## src/rtl/hsync_gen.sv

```systemverilog
`default_nettype none
// ============================================================================
// Module   : hsync_gen
// Brief    : Horizontal VGA timing generator. Divides the clock down to a
//            pixel-rate strobe, counts pixels across a line and produces
//            horizontal blank, hsync and an end-of-line strobe.
// Revision : 1.0 - initial release
// ============================================================================
module hsync_gen #(
  parameter int PIXELS          = 640,
  parameter int FRONT_PORCH     = 16,
  parameter int HSYNC_WIDTH     = 96,
  parameter int BACK_PORCH      = 48,
  parameter int CLK_DIV         = 4,
  parameter int SYNC_ACTIVE_LOW = 1,
  localparam int H_TOTAL        = PIXELS + FRONT_PORCH + HSYNC_WIDTH + BACK_PORCH,
  localparam int H_COUNT_W      = (H_TOTAL > 1) ? $clog2(H_TOTAL) : 1
) (
  input  logic                 clk_in,
  input  logic                 reset,
  input  logic                 enable,
  output logic                 pix_en,
  output logic [H_COUNT_W-1:0] h_count,
  output logic                 h_blank,
  output logic                 hsync,
  output logic                 line_end
);

  localparam int DIV_W = (CLK_DIV > 1) ? $clog2(CLK_DIV) : 1;

  localparam logic [DIV_W-1:0]     c_DIV_LAST    = DIV_W'(CLK_DIV - 1);
  localparam logic [H_COUNT_W-1:0] c_H_LAST      = H_COUNT_W'(H_TOTAL - 1);
  localparam logic [H_COUNT_W-1:0] c_ACTIVE_LAST = H_COUNT_W'(PIXELS - 1);
  localparam logic [H_COUNT_W-1:0] c_FRONT_LAST  = H_COUNT_W'(PIXELS + FRONT_PORCH - 1);
  localparam logic [H_COUNT_W-1:0] c_SYNC_LAST   = H_COUNT_W'(PIXELS + FRONT_PORCH + HSYNC_WIDTH - 1);
  localparam logic                 c_SYNC_ON     = (SYNC_ACTIVE_LOW != 0) ? 1'b0 : 1'b1;

  // Reject degenerate timing parameters at elaboration.
  if ((PIXELS < 1) || (FRONT_PORCH < 1) || (HSYNC_WIDTH < 1) ||
      (BACK_PORCH < 1) || (CLK_DIV < 1) ||
      ((SYNC_ACTIVE_LOW != 0) && (SYNC_ACTIVE_LOW != 1))) begin : g_param_check
    $error("hsync_gen: timing parameters must be >= 1 and SYNC_ACTIVE_LOW must be 0 or 1");
  end

  typedef enum logic [1:0] {
    ST_ACTIVE = 2'd0,
    ST_FRONT  = 2'd1,
    ST_SYNC   = 2'd2,
    ST_BACK   = 2'd3
  } state_t;

  state_t                 r_state;
  state_t                 w_state_nxt;
  logic [DIV_W-1:0]       r_div;
  logic [DIV_W-1:0]       w_div_nxt;
  logic [H_COUNT_W-1:0]   r_h;
  logic [H_COUNT_W-1:0]   w_h_nxt;
  logic                   w_adv;
  logic                   w_pix_nxt;
  logic                   r_pix_en;
  logic                   r_line_end;
  logic                   r_h_blank;
  logic                   r_hsync;

  // Next-state logic: prescaler, pixel counter and region transitions.
  // A pixel advance happens on an enabled edge that closes a divider period;
  // outputs are derived from these next values so they move with h_count.
  always_comb begin
    w_adv       = enable && (r_div == c_DIV_LAST);
    w_div_nxt   = r_div;
    w_h_nxt     = r_h;
    w_state_nxt = r_state;

    if (enable) begin
      w_div_nxt = w_adv ? '0 : r_div + DIV_W'(1);
    end

    if (w_adv) begin
      w_h_nxt = (r_h == c_H_LAST) ? '0 : r_h + H_COUNT_W'(1);
      case (r_state)
        ST_ACTIVE: if (r_h == c_ACTIVE_LAST) w_state_nxt = ST_FRONT;
        ST_FRONT:  if (r_h == c_FRONT_LAST)  w_state_nxt = ST_SYNC;
        ST_SYNC:   if (r_h == c_SYNC_LAST)   w_state_nxt = ST_BACK;
        ST_BACK:   if (r_h == c_H_LAST)      w_state_nxt = ST_ACTIVE;
        default:                             w_state_nxt = ST_ACTIVE;
      endcase
    end

    // The strobe marks the last clock of a pixel period; it only fires on
    // cycles entered through an enabled edge.
    w_pix_nxt = enable && (w_div_nxt == c_DIV_LAST);
  end

  // State and registered outputs; reset takes priority over enable.
  always_ff @(posedge clk_in) begin
    if (reset) begin
      r_div      <= '0;
      r_h        <= '0;
      r_state    <= ST_ACTIVE;
      r_pix_en   <= 1'b0;
      r_line_end <= 1'b0;
      r_h_blank  <= 1'b0;
      r_hsync    <= ~c_SYNC_ON;
    end else begin
      r_div      <= w_div_nxt;
      r_h        <= w_h_nxt;
      r_state    <= w_state_nxt;
      r_pix_en   <= w_pix_nxt;
      r_line_end <= w_pix_nxt && (w_h_nxt == c_H_LAST);
      r_h_blank  <= (w_state_nxt != ST_ACTIVE);
      r_hsync    <= (w_state_nxt == ST_SYNC) ? c_SYNC_ON : ~c_SYNC_ON;
    end
  end

  assign pix_en   = r_pix_en;
  assign h_count  = r_h;
  assign h_blank  = r_h_blank;
  assign hsync    = r_hsync;
  assign line_end = r_line_end;

endmodule
`default_nettype wire
```

## config.mk

```make
export PLATFORM = asap7
export DESIGN_NAME = hsync_gen
export DESIGN_NICKNAME = d
export VERILOG_FILES = /design/src/rtl/hsync_gen.sv
export SDC_FILE = /design/constraint.sdc
export NUM_CORES = 1
export LEC_CHECK = 0
export ABC_CLOCK_PERIOD_IN_PS = 670
export BUFFER_PORTS_ARGS = -buffer_cell BUFx2_ASAP7_75t_R
export CAP_MARGIN = 10
export CORE_UTILIZATION = 59
export CORNER = TC
export CTS_BUF_LIST = BUFx4_ASAP7_75t_R BUFx8_ASAP7_75t_R BUFx16f_ASAP7_75t_R
export CTS_CLUSTER_DIAMETER = 5
export DETAILED_ROUTE_END_ITERATION = 8
export PLACE_DENSITY = 0.84
export SLEW_MARGIN = 40
export SYNTH_ARGS = -nofsm -noshare
export SYNTH_HDL_FRONTEND = slang
export SYNTH_SLANG_ARGS = --single-unit
```

## constraint.sdc

```tcl
# times in ps, capacitances in fF
create_clock -name clk_in -period 670 [get_ports clk_in]
set_clock_uncertainty 15 [all_clocks]
set_input_delay 67 -clock clk_in [delete_from_list [all_inputs] [get_ports clk_in]]
set_output_delay 67 -clock clk_in [all_outputs]
set_load 0.5 [all_outputs]
```

==> flow_summary.ini <==
[routing]
m3WireLength_um = 124
viasPerCell = 6.12
final_antenna_net_count = 0
drt-total-wl_um = 237
num_vias = 967
wl_per_cell_um = 1.50
dr.pass1.iters = 2
wl_m4_um = 20
first_iter_violations = 22
drc = 0
wl_m2_um = 83

[worst_setup_path]
arrival_ps = 322
path_cells = OR4x1 > OR4x2 > OR3x1 > AO21x2 > INVx4 > AO21x2
cp-start-kind = flip-flop
cp_max_fo = 6
crit_top_cell = AO21x2
path_class = flip-flop to flip-flop
endpoint_kind = flip-flop
slowest_delay_ps = 73
cp.required_ps = 694
critical-path-slowest-cell = DFFHQNx1

[power_and_ir_drop]
powerDensity_nw_per_um2 = 3620
leakagePower_uw = 0.0152
power_uw = 57.9
p_comb_share_pct = 3.9
seqPwrFrac_pct = 56.7
switching_share_pct = 20.4
switching_power_uw = 11.8
p_int_uw = 46.1
pwr-share-clk_pct = 39.4
vdd_ir_drop_max_mv = 2.32

[yosys]
synth_comb_area_leader = simple AND/OR/NAND/NOR gates
seq_area_frac_synth_pct = 38.5
syn_nets = 111
netlist.area_leader.share_pct = 38.5
synth-compound-area-share_pct = 11.5
ys_warn_count = 1
synth_area_leaders = DFFHQNx1 (38%), INVx1 (6.4%), XNOR2x2 (5.9%)
synth_adder_area_share_pct = 0
yosys.area.top_type = DFFHQNx1
ys_seq_elements = 18
netlist_area_um2 = 13.6
synth_cells = 108
synthDistinctLibCells = 30
synth.avg_cell_area_um2 = 0.126
synth-simple-area-share_pct = 33.5
postSynth.asyncResetShare_pct = 0
synthXorXnorAreaFrac_pct = 7.16
synth-main-ff-cell = DFFHQNx1

[sta]
fin_crit_ps = 297
fmax_mhz = 3360
slew_headroom_pct = 76.6
tightest_slew_ps = 74.8
setup_violations = 0
rsz0062_at_grt = no
slew_viol_final = 0
fin_ws_ps = 373
hold_violations = 0
fin_crit_sh_pct = 44.4
fin_tns_setup_ps = 0

[clocking]
cts_root_buffer = BUFx4
cts_max_level = 1
clk_pin_slew_ps = 21
clock_path_buffers = 2
clkSinkCount = 18
clkLatencyLatePin_ps = 52
cts_tree = built
cts_resized = 0
cts_setup_buffers = 0
numCtsBuffers = 3
cts_hold_buf = 0

[global_route]
grt_pass1_wl_um = 391
grt.overflow.total = 0
grt_max_degree = 12
groute.usage.overall_pct = 7.07
grt_pass1_vias = 925

[layout]
final_cells = 158
syn_to_final_growth_pct = 17.1
layout_commonest_cell = INVx1
drive_gt1_share_pct = 36.3
n_fill_cell = 123
nets = 128
insertedDiodeCount = 0
final_core_util_pct = 73.3
final_cell_mix = INVx1 (20), DFFHQNx1 (18), BUFx2 (16), NAND2x1 (7)

[placement]
placedCellCount = 154
place_congestion = 0.504
post-dp-hpwl_um = 185
portBuffers = 16
pre_cts_ws_ps = 372

[floorplanning]
ios = 17
coreArea_um2 = 21.8
die_area_um2 = 46.4
fp.dieH_um = 6.81
row_count = 17
die_w_um = 6.81
start_util_pct = 62.6

[job]
drv_cap = 0

[outcome]
status = finished, final reports clean

[hold_path]
min_path_type = primary input to flip-flop
-- cells by family (layout without fill, tap and decap cells) --
logic type | after synthesis | count (layout)
buf+inv | 25 | 41
flops | 18 | 18
compound gates | 12 | 12
simple gates | 47 | 47
xor+xnor | 6 | 6
-- state kept, by name, indices dropped and copies added (netlist names) --
register  count
h_count      10
r_div         2
r_state       2
h_blank       1
hsync         1
line_end      1
pix_en        1
-- cell usage after synthesis, drive strengths merged (4+ instances only) --
master,count
AND2,7
AND3,6
INV,21
DFFHQN,18
NAND2,7
OR3,6
XNOR2,6
BUF,4
NOR2,5
AND5,4
OR4,5
-- worst paths after layout --
kind | start | endpoint | slack [ps] | cells after the start
max | h_count[2] | h_blank | 373 | 6
min | reset | r_div[1] | 20 | 2
max reg2reg | h_count[2] | h_blank | 373 | 6
min reg2reg | r_div[0] | pix_en | 62 | 1
-- power by group through the flow --
stage,logic (µW),registers (µW),clock network (µW)
final,2.24,32.8,22.8
after global placement,2.22,34.2,0
after detailed placement,2.24,34.1,0
after global routing,2.37,32.9,23.8
after CTS,2.24,32.9,23.0
after floorplan,2.45,33.5,0
-- final cells by class --
cell class | instances | area [µm²] | share of cell area, %
Inverter | 21 | 0.962 | 6.02
Clock buffer | 4 | 0.481 | 3.01
Tap cell | 34 | 0.991 | 6.20
Multi-Input combinational cell | 65 | 7.13 | 44.6
Timing Repair Buffer | 16 | 1.17 | 7.30
Sequential cell | 18 | 5.25 | 32.8
-- per-stage QoR --
| stage | hold WS [ps] | cell area, µm² |
|---|---|---|
| floorplan | 49.1 | 13.6 |
| global placement | 61.1 | 15.5 |
| detailed placement | 61.7 | 15.5 |
| CTS | 19.8 | 16.0 |
| global route | 20.8 | 16.0 |
| finish | 20.0 | 16.0 |
-- critical path: cells and delay by family, from the launching register on --
family | cells | cell delay, ps
flops | 1 | 73
simple gates | 3 | 142
compound gates | 2 | 45
buf+inv | 1 | 8
-- per-layer routing --
layer | vias up | track usage, % | share of wire (%)
M1 | 389 | - | -
M2 | 513 | 13.3 | 35
M3 | 57 | 15.6 | 52
M4 | 8 | 2.76 | 8.4
M5 | 0 | 2.63 | 3.4
M6 | 0 | 0 | 0
M7 | - | 0 | 0
Power figures use the tool's default switching activity.
